$ cat config.mk
export PLATFORM = asap7
export DESIGN_NAME = reorder_stage_ctrl_flat
export DESIGN_NICKNAME = d
export VERILOG_FILES = /design/src/rtl/reorder_stage_ctrl_pkg.sv /design/src/rtl/reorder_stage_ctrl_if.sv /design/src/rtl/reorder_stage_ctrl_watchdog.sv /design/src/rtl/reorder_stage_ctrl.sv /design/src/flat_wrapper.sv
export SDC_FILE = /design/constraint.sdc
export NUM_CORES = 1
export LEC_CHECK = 0
export ABC_AREA = 1
export BUFFER_PORTS_ARGS = -buffer_cell BUFx2_ASAP7_75t_R
export CORE_MARGIN = 1.2
export CORE_UTILIZATION = 56
export CORNER = TC
export DETAILED_ROUTE_END_ITERATION = 10
export HOLD_SLACK_MARGIN = 2.0
export PLACE_DENSITY = 0.8
export SYNTH_ARGS = -nofsm -noshare
export SYNTH_HDL_FRONTEND = slang
export SYNTH_SLANG_ARGS = --single-unit
$ cat constraint.sdc
# times in ps, capacitances in fF
create_clock -name clk -period 295 [get_ports clk]
set_clock_uncertainty 15 [all_clocks]
set_input_delay 88.5 -clock clk [delete_from_list [all_inputs] [get_ports clk]]
set_output_delay 88.5 -clock clk [all_outputs]
set_load 5 [all_outputs]
$ cat src/rtl/reorder_stage_ctrl_pkg.sv
// rtl/reorder_stage_ctrl_pkg.sv - shared decode constants for the short-block reorder stage
//
// Purpose: constants and helpers shared by the reorder stage controller and
// any sibling stage controllers that walk (granule, channel) units.
//   NUM_GRANULES  granules per MPEG-1 frame
//   MODE_MONO     header channel-mode code for a single channel
//   BLOCK_SHORT   block_type code for short blocks
//   unit_idx()    packs (gr, ch) into the side-info unit index u = gr*2 + ch

package reorder_stage_ctrl_pkg;

  localparam int         NUM_GRANULES = 2;
  localparam logic [1:0] MODE_MONO    = 2'd3;
  localparam logic [1:0] BLOCK_SHORT  = 2'd2;

  // u = gr*2 + ch; with one bit each this is a plain concatenation.
  function automatic logic [1:0] unit_idx(input logic gr, input logic ch);
    return {gr, ch};
  endfunction

  function automatic logic is_short_block(input logic [1:0] block_type);
    return block_type == BLOCK_SHORT;
  endfunction

endpackage

$ cat src/rtl/reorder_stage_ctrl_if.sv
// rtl/reorder_stage_ctrl_if.sv - pipeline, side-info and channel-unit signals of the reorder stage
//
// Purpose: bundles every non-clock signal of the reorder stage controller.
//   stage_ready / stage_done / stage_error / busy   pipeline handshake
//   header_mode, sideinfo_*_all                      frame header and side info
//   granule_bank_sel, ch_*                           per-unit selection to the channel unit
//   channel_ready / channel_done                     channel unit handshake
// Modports:
//   master  the controller's view
//   slave   the surrounding pipeline / channel unit view

interface reorder_stage_ctrl_if;

  logic       stage_ready;
  logic       stage_done;
  logic       stage_error;
  logic       busy;

  logic [1:0] header_mode;
  logic [7:0] sideinfo_block_type_all;
  logic [3:0] sideinfo_window_switching_all;
  logic [3:0] sideinfo_mixed_block_all;

  logic [1:0] granule_bank_sel;
  logic [1:0] ch_block_type;
  logic       ch_window_switching_flag;
  logic       ch_mixed_block_flag;
  logic       channel_ready;
  logic       channel_done;

  modport master (
    input  stage_ready,
    output stage_done,
    output stage_error,
    output busy,
    input  header_mode,
    input  sideinfo_block_type_all,
    input  sideinfo_window_switching_all,
    input  sideinfo_mixed_block_all,
    output granule_bank_sel,
    output ch_block_type,
    output ch_window_switching_flag,
    output ch_mixed_block_flag,
    output channel_ready,
    input  channel_done
  );

  modport slave (
    output stage_ready,
    input  stage_done,
    input  stage_error,
    input  busy,
    output header_mode,
    output sideinfo_block_type_all,
    output sideinfo_window_switching_all,
    output sideinfo_mixed_block_all,
    input  granule_bank_sel,
    input  ch_block_type,
    input  ch_window_switching_flag,
    input  ch_mixed_block_flag,
    input  channel_ready,
    output channel_done
  );

endinterface

$ cat src/rtl/reorder_stage_ctrl_watchdog.sv
// rtl/reorder_stage_ctrl_watchdog.sv - cycle watchdog counter with clear, enable and expiry flag
//
// Purpose: counts enabled cycles since the last clear; expired is high while
// the count equals TIMEOUT_CYCLES-1, so a caller checking it on every enabled
// cycle allows exactly TIMEOUT_CYCLES enabled cycles before aborting.
// Ports:
//   clk, rst   clock, synchronous active-high reset
//   clr        zero the counter (has priority over en)
//   en         advance the counter by one
//   expired    count has reached TIMEOUT_CYCLES-1

module reorder_watchdog #(
  parameter int TIMEOUT_CYCLES = 4096,
  parameter int TIMER_W        = 13
) (
  input  logic clk,
  input  logic rst,
  input  logic clr,
  input  logic en,
  output logic expired
);

  logic [TIMER_W-1:0] count_q;
  logic [TIMER_W-1:0] count_d;

  always_comb begin
    count_d = count_q;
    if (clr) begin
      count_d = '0;
    end else if (en) begin
      count_d = count_q + TIMER_W'(1);
    end
  end

  always_ff @(posedge clk) begin
    if (rst) begin
      count_q <= '0;
    end else begin
      count_q <= count_d;
    end
  end

  assign expired = (count_q == TIMER_W'(TIMEOUT_CYCLES - 1));

endmodule

$ cat src/rtl/reorder_stage_ctrl.sv
// rtl/reorder_stage_ctrl.sv - sequencer walking (granule, channel) units through the reorder channel unit
//
// Purpose: on stage_ready, visits every (gr, ch) unit of the frame (2 for mono,
// 4 otherwise); for each unit registers the bank select and side-info fields,
// pulses channel_ready, and waits for channel_done under a watchdog. Ends the
// frame with a stage_done pulse, stage_error flagging a watchdog abort.
// Ports:
//   clk, rst   clock, synchronous active-high reset
//   bus        reorder_stage_ctrl_if.master (handshakes, side info, unit selection)

module reorder_stage_ctrl
  import reorder_stage_ctrl_pkg::*;
#(
  parameter int TIMEOUT_CYCLES = 4096,
  parameter int TIMER_W        = 13
) (
  input logic                  clk,
  input logic                  rst,
  reorder_stage_ctrl_if.master bus
);

  localparam logic [2:0] ST_IDLE   = 3'd0;
  localparam logic [2:0] ST_SETUP  = 3'd1;
  localparam logic [2:0] ST_LAUNCH = 3'd2;
  localparam logic [2:0] ST_WAIT   = 3'd3;
  localparam logic [2:0] ST_NEXT   = 3'd4;
  localparam logic [2:0] ST_DONE   = 3'd5;

  logic [2:0] state_q, state_d;
  logic [1:0] nch_q, nch_d;
  logic       gr_q, gr_d;
  logic       ch_q, ch_d;
  logic       err_q, err_d;

  logic       busy_q, busy_d;
  logic       stage_done_q, stage_done_d;
  logic       stage_error_q, stage_error_d;
  logic       channel_ready_q, channel_ready_d;
  logic [1:0] granule_bank_sel_q, granule_bank_sel_d;
  logic [1:0] ch_block_type_q, ch_block_type_d;
  logic       ch_window_switching_flag_q, ch_window_switching_flag_d;
  logic       ch_mixed_block_flag_q, ch_mixed_block_flag_d;

  logic       wd_clr;
  logic       wd_en;
  logic       wd_expired;
  logic [1:0] unit;

  assign unit = unit_idx(gr_q, ch_q);

  reorder_watchdog #(
    .TIMEOUT_CYCLES (TIMEOUT_CYCLES),
    .TIMER_W        (TIMER_W)
  ) u_watchdog (
    .clk     (clk),
    .rst     (rst),
    .clr     (wd_clr),
    .en      (wd_en),
    .expired (wd_expired)
  );

  always_comb begin
    state_d                    = state_q;
    nch_d                      = nch_q;
    gr_d                       = gr_q;
    ch_d                       = ch_q;
    err_d                      = err_q;
    busy_d                     = busy_q;
    stage_done_d               = 1'b0;
    stage_error_d              = 1'b0;
    channel_ready_d            = 1'b0;
    // The channel unit decodes these combinationally for its whole run, so
    // they only ever change in SETUP.
    granule_bank_sel_d         = granule_bank_sel_q;
    ch_block_type_d            = ch_block_type_q;
    ch_window_switching_flag_d = ch_window_switching_flag_q;
    ch_mixed_block_flag_d      = ch_mixed_block_flag_q;
    wd_clr                     = 1'b0;
    wd_en                      = 1'b0;

    case (state_q)
      ST_IDLE: begin
        // channel_done is meaningless here and deliberately ignored.
        if (bus.stage_ready) begin
          nch_d   = (bus.header_mode == MODE_MONO) ? 2'd1 : 2'd2;
          gr_d    = 1'b0;
          ch_d    = 1'b0;
          err_d   = 1'b0;
          busy_d  = 1'b1;
          state_d = ST_SETUP;
        end
      end

      ST_SETUP: begin
        granule_bank_sel_d         = unit;
        ch_block_type_d            = bus.sideinfo_block_type_all[{unit, 1'b0} +: 2];
        ch_window_switching_flag_d = bus.sideinfo_window_switching_all[unit];
        ch_mixed_block_flag_d      = bus.sideinfo_mixed_block_all[unit];
        state_d                    = ST_LAUNCH;
      end

      ST_LAUNCH: begin
        channel_ready_d = 1'b1;
        wd_clr          = 1'b1;
        state_d         = ST_WAIT;
      end

      ST_WAIT: begin
        wd_en = 1'b1;
        // A completion arriving on the expiry cycle still counts as success.
        if (bus.channel_done) begin
          state_d = ST_NEXT;
        end else if (wd_expired) begin
          err_d   = 1'b1;
          state_d = ST_DONE;
        end
      end

      ST_NEXT: begin
        if ((2'(ch_q) + 2'd1) < nch_q) begin
          ch_d    = 1'b1;
          state_d = ST_SETUP;
        end else if ((32'(gr_q) + 32'd1) < 32'(NUM_GRANULES)) begin
          gr_d    = 1'b1;
          ch_d    = 1'b0;
          state_d = ST_SETUP;
        end else begin
          state_d = ST_DONE;
        end
      end

      ST_DONE: begin
        stage_done_d  = 1'b1;
        stage_error_d = err_q;
        busy_d        = 1'b0;
        err_d         = 1'b0;
        state_d       = ST_IDLE;
      end

      default: begin
        state_d = ST_IDLE;
      end
    endcase
  end

  always_ff @(posedge clk) begin
    if (rst) begin
      state_q                    <= ST_IDLE;
      nch_q                      <= 2'd0;
      gr_q                       <= 1'b0;
      ch_q                       <= 1'b0;
      err_q                      <= 1'b0;
      busy_q                     <= 1'b0;
      stage_done_q               <= 1'b0;
      stage_error_q              <= 1'b0;
      channel_ready_q            <= 1'b0;
      granule_bank_sel_q         <= 2'd0;
      ch_block_type_q            <= 2'd0;
      ch_window_switching_flag_q <= 1'b0;
      ch_mixed_block_flag_q      <= 1'b0;
    end else begin
      state_q                    <= state_d;
      nch_q                      <= nch_d;
      gr_q                       <= gr_d;
      ch_q                       <= ch_d;
      err_q                      <= err_d;
      busy_q                     <= busy_d;
      stage_done_q               <= stage_done_d;
      stage_error_q              <= stage_error_d;
      channel_ready_q            <= channel_ready_d;
      granule_bank_sel_q         <= granule_bank_sel_d;
      ch_block_type_q            <= ch_block_type_d;
      ch_window_switching_flag_q <= ch_window_switching_flag_d;
      ch_mixed_block_flag_q      <= ch_mixed_block_flag_d;
    end
  end

  assign bus.busy                     = busy_q;
  assign bus.stage_done               = stage_done_q;
  assign bus.stage_error              = stage_error_q;
  assign bus.channel_ready            = channel_ready_q;
  assign bus.granule_bank_sel         = granule_bank_sel_q;
  assign bus.ch_block_type            = ch_block_type_q;
  assign bus.ch_window_switching_flag = ch_window_switching_flag_q;
  assign bus.ch_mixed_block_flag      = ch_mixed_block_flag_q;

endmodule

$ cat src/flat_wrapper.sv
// flat-port wrapper written by rule: the top's interface ports become plain ports
module reorder_stage_ctrl_flat import reorder_stage_ctrl_pkg::*;
#(
  parameter int TIMEOUT_CYCLES = 4096,
  parameter int TIMER_W        = 13
)
  (clk, rst, bus_stage_ready, bus_stage_done, bus_stage_error, bus_busy, bus_header_mode, bus_sideinfo_block_type_all, bus_sideinfo_window_switching_all, bus_sideinfo_mixed_block_all, bus_granule_bank_sel, bus_ch_block_type, bus_ch_window_switching_flag, bus_ch_mixed_block_flag, bus_channel_ready, bus_channel_done);
  reorder_stage_ctrl_if bus_i ();
  input logic clk;
  input logic rst;
  input wire logic [$bits(bus_i.stage_ready)-1:0] bus_stage_ready;
  output wire logic [$bits(bus_i.stage_done)-1:0] bus_stage_done;
  output wire logic [$bits(bus_i.stage_error)-1:0] bus_stage_error;
  output wire logic [$bits(bus_i.busy)-1:0] bus_busy;
  input wire logic [$bits(bus_i.header_mode)-1:0] bus_header_mode;
  input wire logic [$bits(bus_i.sideinfo_block_type_all)-1:0] bus_sideinfo_block_type_all;
  input wire logic [$bits(bus_i.sideinfo_window_switching_all)-1:0] bus_sideinfo_window_switching_all;
  input wire logic [$bits(bus_i.sideinfo_mixed_block_all)-1:0] bus_sideinfo_mixed_block_all;
  output wire logic [$bits(bus_i.granule_bank_sel)-1:0] bus_granule_bank_sel;
  output wire logic [$bits(bus_i.ch_block_type)-1:0] bus_ch_block_type;
  output wire logic [$bits(bus_i.ch_window_switching_flag)-1:0] bus_ch_window_switching_flag;
  output wire logic [$bits(bus_i.ch_mixed_block_flag)-1:0] bus_ch_mixed_block_flag;
  output wire logic [$bits(bus_i.channel_ready)-1:0] bus_channel_ready;
  input wire logic [$bits(bus_i.channel_done)-1:0] bus_channel_done;
  assign bus_i.stage_ready = bus_stage_ready;
  assign bus_stage_done = bus_i.stage_done;
  assign bus_stage_error = bus_i.stage_error;
  assign bus_busy = bus_i.busy;
  assign bus_i.header_mode = bus_header_mode;
  assign bus_i.sideinfo_block_type_all = bus_sideinfo_block_type_all;
  assign bus_i.sideinfo_window_switching_all = bus_sideinfo_window_switching_all;
  assign bus_i.sideinfo_mixed_block_all = bus_sideinfo_mixed_block_all;
  assign bus_granule_bank_sel = bus_i.granule_bank_sel;
  assign bus_ch_block_type = bus_i.ch_block_type;
  assign bus_ch_window_switching_flag = bus_i.ch_window_switching_flag;
  assign bus_ch_mixed_block_flag = bus_i.ch_mixed_block_flag;
  assign bus_channel_ready = bus_i.channel_ready;
  assign bus_i.channel_done = bus_channel_done;
  reorder_stage_ctrl #(.TIMEOUT_CYCLES(TIMEOUT_CYCLES), .TIMER_W(TIMER_W)) u_core (.clk(clk), .rst(rst), .bus(bus_i));
endmodule
# Word-level counts from Yosys, hierarchy flattened
# Cells that the tools add are included.
classes:
  add_sub_neg: 3
  order_cmp: 3
  eq_ne: 14
  shifts: 1
  mux: 26
  bitwise: 1
  reduce_logical: 12
ops:
  columns: ["cell", "n"]
  rows:
  - ["less-than comparator 32 x 2 -> 1 bit, second input constant", 1]
  - ["two-way mux 3 bit", 5]
  - ["one-hot mux 3 bit (5 select lines)", 1]
  - ["adder 13 x 1 -> 13 bit, second input constant", 1]
  - ["== test 13 x 12 -> 1 bit, second input constant", 1]
  - ["two-way mux 1 bit", 13]
  - ["!= test 2 bit, second input constant", 4]
  - ["AND reduction 4 bit", 2]
  - ["variable part select 8 x 4 -> 2 bit", 1]
  - ["== test 3 x 2 -> 1 bit, second input constant", 2]
  - ["== test 3 bit, second input constant", 2]
  - ["one-hot mux 1 bit (2 select lines)", 3]
  - ["AND reduction 2 bit", 3]
  - ["adder 1 x 1 -> 2 bit, second input constant", 2]
  - ["binary-select mux 1 bit (select 2 bit)", 2]
  - ["nonzero test 2 bit", 2]
  - ["OR reduction 2 bit", 2]
  - ["== test 3 x 1 -> 1 bit, second input constant", 1]
  - ["zero test 3 bit", 1]
  - ["less-than comparator 2 x 3 -> 1 bit, second input constant", 1]
  - ["!= test 3 x 1 -> 1 bit, second input constant", 1]
  - ["!= test 3 bit, second input constant", 1]
  - ["one-hot mux 1 bit (3 select lines)", 1]
  - ["AND reduction 3 bit", 1]
  - ["other kinds (6)", 6]
word_totals:
  regBits: 31
  inputBits: 22
  output_inout_bits: 10
  word_cells: 74

# Depth between registers and ports, before layout
# Gate-level depths: netlist of the first run.
depth:
  word_depth: 5
  mapped_depth: 7
  depth_no_buf: 7

# Modules after synthesis
# Synthesis of the first run repeated with hierarchy kept, for this count alone.
hier_totals:
  hier_cells: 201
  area_unflattened_um2: 26.725
by_module_without_submodules:
  columns: ["mod", "instances", "cells_per_inst", "area_per_inst_um2", "seq_area_each_um2"]
  rows:
  - ["reorder_stage_ctrl", 1, 125, 15.819, 5.249]
  - ["reorder_watchdog", 1, 76, 10.906, 3.791]

# Least setup slack after synthesis of the first run
# No wires, ideal clock.
synth_path:
  path_kind: "register to register"
  startpoint: "reg u_core.state_q[0]"
  endpoint: "reg u_core.err_q"
  setup_ps: 20.7
  arrival_ps: 203.4
  t_required_ps: 259.3
  slack_ps: 56.0
  stages_incl_launch_ff: 7
  n_path_buf: 0
  period_less_slack_ps: 239.0
  cell_sequence: "DFFHQNx1 > NAND2x2 > NOR2x1 > NAND2x2 > INVx1 > OR3x1 > AOI21x1"
synth_via:
  elab_chain_len: 3
  elab_cells_between_ends: 9
  classes_between: "5 x eq/ne; 1 x mux; 3 x reduce/logical"
synth_rtl:
  columns: ["item", "line", "source"]
  rows:
  - ["start, declared", "reorder_stage_ctrl.sv:29", "logic [2:0] state_q, state_d;"]
  - ["start signal, assigned", "reorder_stage_ctrl.sv:162", "state_q <= state_d;"]
  - ["== test 3 x 2 -> 1 bit, or another cell as far along", "reorder_stage_ctrl.sv:81", "case (state_q)"]
  - ["!= test 2 bit (no source line) or nonzero test 3 bit (tied branches)", null, null]
  - ["AND reduction 4 bit (no source line)", null, null]
  - ["end signal, assigned", "reorder_stage_ctrl.sv:166", "err_q <= err_d;"]
  - ["end, declared", "reorder_stage_ctrl.sv:33", "logic err_q, err_d;"]
# Several ways; a longest one is shown, not always the timed one.
# A chain may end at the register's enable or synchronous reset.

# Worst setup path after layout of the first run
layout_path:
  startpoint: "reg u_core.state_q[0]"
  endpoint: "reg u_core.u_watchdog.count_q[4]"
layout_via:
  elab_chain_len: 3
  elab_cells_between_ends: 5
  classes_between: "2 x eq/ne; 2 x mux; 1 x reduce/logical"
layout_rtl:
  columns: ["item", "line", "source"]
  rows:
  - ["== test 3 x 2 -> 1 bit", "reorder_stage_ctrl.sv:81", null]
  - ["two-way mux 1 bit", "reorder_stage_ctrl.sv:81", null]
  - ["OR reduction 2 bit (no source line)", null, null]
  - ["end signal, assigned", "reorder_stage_ctrl_watchdog.sv:39", "count_q <= count_d;"]
  - ["end, declared", "reorder_stage_ctrl_watchdog.sv:23", "logic [TIMER_W-1:0] count_q;"]
# Several ways; a longest one is shown, not always the timed one.

==> run_results.csv, run 1 <==
group,metric,value,unit
outcome,status,"completed",
critical_path,critPathCaptureType,"flip-flop",
hold_path,hold_path.class,"flip-flop to flip-flop",
critical_path,r2r_start,"u_core.state_q[0]",
sta,min_period,262,ps
routing,num_vias,1655,
cts,cts_resized,0,
critical_path,worstPathRequired,319,ps
placement,dp_hpwl,330,µm
cts,cts_post_setup_buffers_inserted,0,
layout,drive_gt1_share,34.6,%
grt,grt_pass1_wl,656,µm
sta,rsz0062_at_grt,"false",
routing,drc,0,
logic_synthesis,synth_cells,199,
floorplanning,die_x,8.97,µm
grt,grt_overflow_total,0,
placement,place_area,27.6,µm²
layout,final_area,28.3,µm²
logic_synthesis,syn-num-nets,221,
floorplanning,core,40.2,µm²
critical_path,critPathMaxFanout,12,
cts,clk_root_buffer_cell,"BUFx2",
cts,clock-sinks,31,
layout,antenna_cells,0,
layout,areaGrowthSynthToFinish,16.9,%
logic_synthesis,syn-cell-area,24.2,µm²
grt,grt_use_total,6.44,%
floorplanning,die_area,80.5,µm²
critical_path,cp-startpoint,"u_core.state_q[0]",
cts,cts_buffers,5,
cts,clockBufferDepth,2,
routing,wire_per_inst,1.39,µm
layout,fin_cells,283,
cts,cts_tree,"done",
floorplanning,start_util,60.1,%
sta,period_share,88.9,%
sta,relSlewSlack,77.0,%
placement,dp.cells,275,
power_and_ir_drop,power.density,10900,nW/µm²
job,maxCapViolCount,0,
sta,max_slew.worst_pin.slew,73.6,ps
layout,nets,258,
routing,vias_per_cell,5.85,
layout,layout_commonest_cell,"BUFx2",
layout,fillers,224,
power_and_ir_drop,leakagePower,22.8,nW
sta,fin_setup_tns,0,ps
routing,ant_nets,0,
hold_path,worstHoldStart,"u_core.nch_q[1]",
sta,setup_viol,0,
grt,grt_max_degree,13,
routing,first_pass_iters,2,
critical_path,worstSetupStartpointType,"flip-flop",
critical_path,worst_ep_arrival_time,286,ps
logic_synthesis,synth_seq_area_share,37.4,%
routing,drt_iter0_markers,35,
critical_path,worstSetupPathType,"flip-flop to flip-flop",
placement,gp_congestion,0.496,
sta,fmax,3810,MHz
routing,drt_wl_total,393,µm
cts,path_clk_slew,29,ps
sta,final_max_slew_viol_count,0,
layout,multi_input_area,13.1,µm²
sta,hold_ws,38.4,ps
cts,cts_hold_buf,0,
logic_synthesis,ys_warn_count,1,
floorplanning,fp.dieH,8.97,µm
layout,seq_area,9.04,µm²
logic_synthesis,ys_seq_elements,31,
placement,io_buffers,31,
floorplanning,std_cell_rows,23,
logic_synthesis,synth.avg_cell_area,0.121,µm²
sta,hold_viol_final,0,
power_and_ir_drop,ir_worst_vdd,4.02,mV
grt,first_global_vias,1618,
logic_synthesis,yosys.cell_types.count,22,
floorplanning,num_io_pins,32,
cts,cts.htree.levels,2,
cts,clock_latency,50,ps
layout,mostFrequentLayoutCells,"BUFx2, DFFHQNx1, INVx1, NOR2x1, NAND2x1",
## worst paths after layout
| kind | slack, ps | depth (start not counted) | end |
|---|---|---|---|
| hold reg to reg | 38 | 1 | u_core.nch_q[1] |
| setup / recovery | 33 | 5 | u_core.u_watchdog.count_q[4] |
| hold / removal | 38 | 1 | u_core.nch_q[1] |
| setup reg to reg | 33 | 5 | u_core.u_watchdog.count_q[4] |
## Yosys cell counts
cell,instances,area share (%)
DFFHQNx1,31,37
INVx1,30,5.4
NOR2x1,19,6.9
NAND2x1,18,6.5
AOI21x1,16,7.7
OA21x2,15,6.3
AO21x1,14,5.1
AND2x2,13,4.7
AND3x1,12,4.3
OAI21x1,7,3.4
NAND2x2,5,3.0
INVx2,3,0.72
NOR2x2,3,1.8
AOI211x1,2,1.4
BUFx2,2,0.60
BUFx6f,2,1.2
OR3x1,2,0.72
BUFx3,1,0.36
NAND3x1,1,0.66
NOR3x1,1,0.66
OAI22x1,1,0.60
OR4x1,1,0.42
## per-stage QoR
step / utilization (%) / worst slack, ps / total power, W
finish: 70.3 / 32.7 / 0.000307
global route: 70.3 / 24.1 / 0.000316
CTS: 70.3 / 33.1 / 0.000308
detailed placement: 68.6 / 35.2 / 0.000239
global placement: 68.6 / 39.7 / 0.000238
floorplan: - / 56.0 / 0.000224
## registers in the layout, summed over array words and instances, names as in the netlist, 2 cells and up
signal and count:
u_core.state_q 3, u_core.nch_q 2, u_core.bus.granule_bank_sel 2, u_core.u_watchdog.count_q 13, u_core.bus.ch_block_type 2
## worst max-delay path, cell delays in order, from the launching register on
cell	delay, ps
DFFHQNx1	82
INVx1	27
OR3x1	27
AND2x2	47
AND2x2	31
OA21x2	21
## where the power goes
group,switching (W),internal [W]
registers,0.00000899,0.000139
logic,0.0000478,0.0000371
clock network,0.0000410,0.0000328
total,0.0000978,0.000209
## cell type report
| class | count | share of cell area [%] |
|---|---|---|
| Clock buffer | 8 | 2.37 |
| Inverter | 33 | 5.26 |
| Multi-Input combinational cell | 130 | 46.4 |
| Sequential cell | 31 | 32.0 |
| Tap cell | 46 | 4.74 |
| Timing Repair Buffer | 35 | 9.23 |
## kinds of logic after synthesis
logic type | count (synthesis) | share of synthesized area [%]
AO/OA/AOI/OAI | 55 | 24.5
buffers and inverters | 38 | 8.32
flip-flops | 31 | 37.4
AND/OR/NAND/NOR | 75 | 29.7
## per-layer routing
layer	vias to the layer above	track usage, %	wire length, µm
M1	708	-	-
M2	844	13.6	150
M3	71	12.6	183
M4	32	2.29	31
M5	0	3.04	28
M6	0	0	0
M7	-	0	0
No activity file was read; power rests on OpenSTA's default activity.
==> inputs of run 2 (changes only) <==
- clock period: 295 -> 300 ps (I/O delays scaled with it)
==> run 2 against run 1 <==
Final area about the same. Hold slack better by 0.33 ps. Register-to-register slack better by 7 ps. Wire length up 5.9%. Clock power up 4.5%. Die area unchanged. Via count down 0.79%. First-iteration DRC count down 71%. Cell count down 0.35%. Maximum frequency up 0.62%. Clock-buffer cell count down 1. Critical path type unchanged. Critical endpoint unchanged. Largest cell class unchanged. Highest routed layer unchanged.
==> run_results.csv, run 2 (same netlist as run 1, synthesis figures left out) <==
group,metric,value,unit
grt,grt_max_degree,13,
sta,final_max_slew_viol_count,0,
sta,hold_viol_final,0,
critical_path,worstPathRequired,327,ps
cts,path_clk_slew,29,ps
placement,dp_hpwl,344,µm
cts,cts_post_setup_buffers_inserted,0,
cts,cts.htree.levels,2,
sta,rsz0062_at_grt,"false",
sta,max_slew.worst_pin.slew,73.9,ps
critical_path,r2r_cells,5,
critical_path,path_common_cell,"AND2x2",
critical_path,path_depth,5,
grt,grt_use_total,6.85,%
critical_path,worstReg2RegEnd,"u_core.u_watchdog.count_q[4]",
power_and_ir_drop,p_sw,0.0000966,W
floorplanning,die_x,8.97,µm
layout,mostFrequentLayoutCells,"BUFx2, DFFHQNx1, INVx1, NOR2x1, NAND2x1",
layout,nets,258,
cts,clock_latency,51,ps
floorplanning,core,40.2,µm²
sta,fin_setup_tns,0,ps
routing,num_vias,1642,
floorplanning,num_io_pins,32,
power_and_ir_drop,comb_power_share,27.4,%
routing,first_pass_iters,3,
routing,drt_wl_total,416,µm
critical_path,worstSetupStartpointType,"flip-flop",
hold_path,hold_path.class,"flip-flop to flip-flop",
cts,cts_tree,"done",
power_and_ir_drop,p_int,0.000210,W
grt,grt_pass1_wl,697,µm
power_and_ir_drop,power.density,10900,nW/µm²
cts,cts_resized,0,
grt,first_global_vias,1663,
floorplanning,std_cell_rows,23,
sta,period_share,86.9,%
hold_path,worstHoldStart,"u_core.nch_q[1]",
routing,drt_iter0_markers,10,
layout,areaGrowthSynthToFinish,17.0,%
floorplanning,die_area,80.5,µm²
routing,wire_per_inst,1.48,µm
critical_path,cp_top_family,"simple AND/OR/NAND/NOR gates",
sta,min_period,261,ps
sta,hold_ws,38.7,ps
floorplanning,fp.dieH,8.97,µm
critical_path,worst_ep_arrival_time,287,ps
cts,clockBufferDepth,2,
cts,clk_root_buffer_cell,"BUFx2",
layout,largest_reg_flops,13,
critical_path,critPathMaxFanout,12,
layout,fillers,226,
power_and_ir_drop,leakagePower,23.0,nW
hold_path,holdPathEnd,"u_core.nch_q[1]",
grt,m4_usage,2.87,%
power_and_ir_drop,ir_worst_vdd,4.68,mV
placement,dp_slack,40.3,ps
cts,cts_hold_buf,0,
routing,vias_per_cell,5.82,
layout,final_util,70.3,%
sta,fmax,3840,MHz
grt,grt_overflow_total,0,
layout,top_regs,"u_core.u_watchdog.count_q x13, u_core.state_q x3",
floorplanning,start_util,60.1,%
job,maxCapViolCount,0,
critical_path,slowest_delay,81,ps
critical_path,regToRegSetupSlack,39,ps
layout,regMostFlops,"u_core.u_watchdog.count_q",
critical_path,r2r_start,"u_core.state_q[0]",
routing,ant_nets,0,
placement,gp_congestion,0.510,
grt,gr-usage-m2,14.1,%
sta,relSlewSlack,76.9,%
power_and_ir_drop,clock_power_share,25.1,%
power_and_ir_drop,p_sw_share,31.5,%
grt,busiest_layer,"M2",
placement,io_buffers,31,
cts,clock-sinks,31,
layout,layout_commonest_cell,"BUFx2",
critical_path,critPathCaptureType,"flip-flop",
routing,drc,0,
cts,cts_buffers,5,
critical_path,path_cells,"INVx1 > OR3x1 > AND2x2 > AND2x2 > OA21x2",
outcome,status,"completed",
sta,setup_viol,0,
layout,drive_gt1_share,34.3,%
grt,grt_util_m3,13.6,%
critical_path,path_buf_inv,1,
layout,antenna_cells,0,
power_and_ir_drop,power_frac_seq,47.5,%
critical_path,worstSetupPathType,"flip-flop to flip-flop",
critical_path,crit_path_top_delay_cell,"DFFHQNx1",
sta,setup_ws,39.4,ps
hold_path,holdPathStages,1,
run 2: stage by stage:
stage	power, W	area [µm²]	cells
3_3_place_gp	0.000234	27.6	275
5_1_grt	0.000316	28.3	282
2_1_floorplan	0.000220	24.2	199
4_1_cts	0.000308	28.3	282
3_5_place_dp	0.000236	27.6	275
6_report	0.000307	28.3	282
run 2: final cells by class:
cell class,instances,area [µm²],share of cell area [%]
tap,46,1.34,4.74
sequential,31,9.04,32.0
multi-input combinational,130,13.1,46.4
clock buffer,7,0.685,2.42
timing repair buffer,35,2.61,9.23
inverter,33,1.49,5.26
run 2: metal layers:
metal | up-vias | routed length (µm)
M1 | 707 | -
M2 | 847 | 160
M5 | 0 | 26
M3 | 60 | 200
M7 | - | 0
M6 | 0 | 0
M4 | 28 | 28
run 2: worst max path at each step:
stage / startpoint / endpoint
floorplan: u_core.state_q[0] / u_core.err_q
global placement: u_core.state_q[0] / u_core.u_watchdog.count_q[4]
detailed placement: u_core.state_q[0] / u_core.u_watchdog.count_q[4]
CTS: u_core.state_q[0] / u_core.u_watchdog.count_q[7]
global route: u_core.state_q[0] / u_core.u_watchdog.count_q[4]
finish: u_core.state_q[0] / u_core.u_watchdog.count_q[4]
run 2: power groups by stage:
stage | Clock (W) | Combinational [W] | Sequential, W
after floorplan | 0 | 0.0000699 | 0.000150
after global placement | 0 | 0.0000829 | 0.000151
after detailed placement | 0 | 0.0000842 | 0.000151
after CTS | 0.0000780 | 0.0000846 | 0.000146
after global routing | 0.0000814 | 0.0000885 | 0.000147
final | 0.0000771 | 0.0000840 | 0.000146
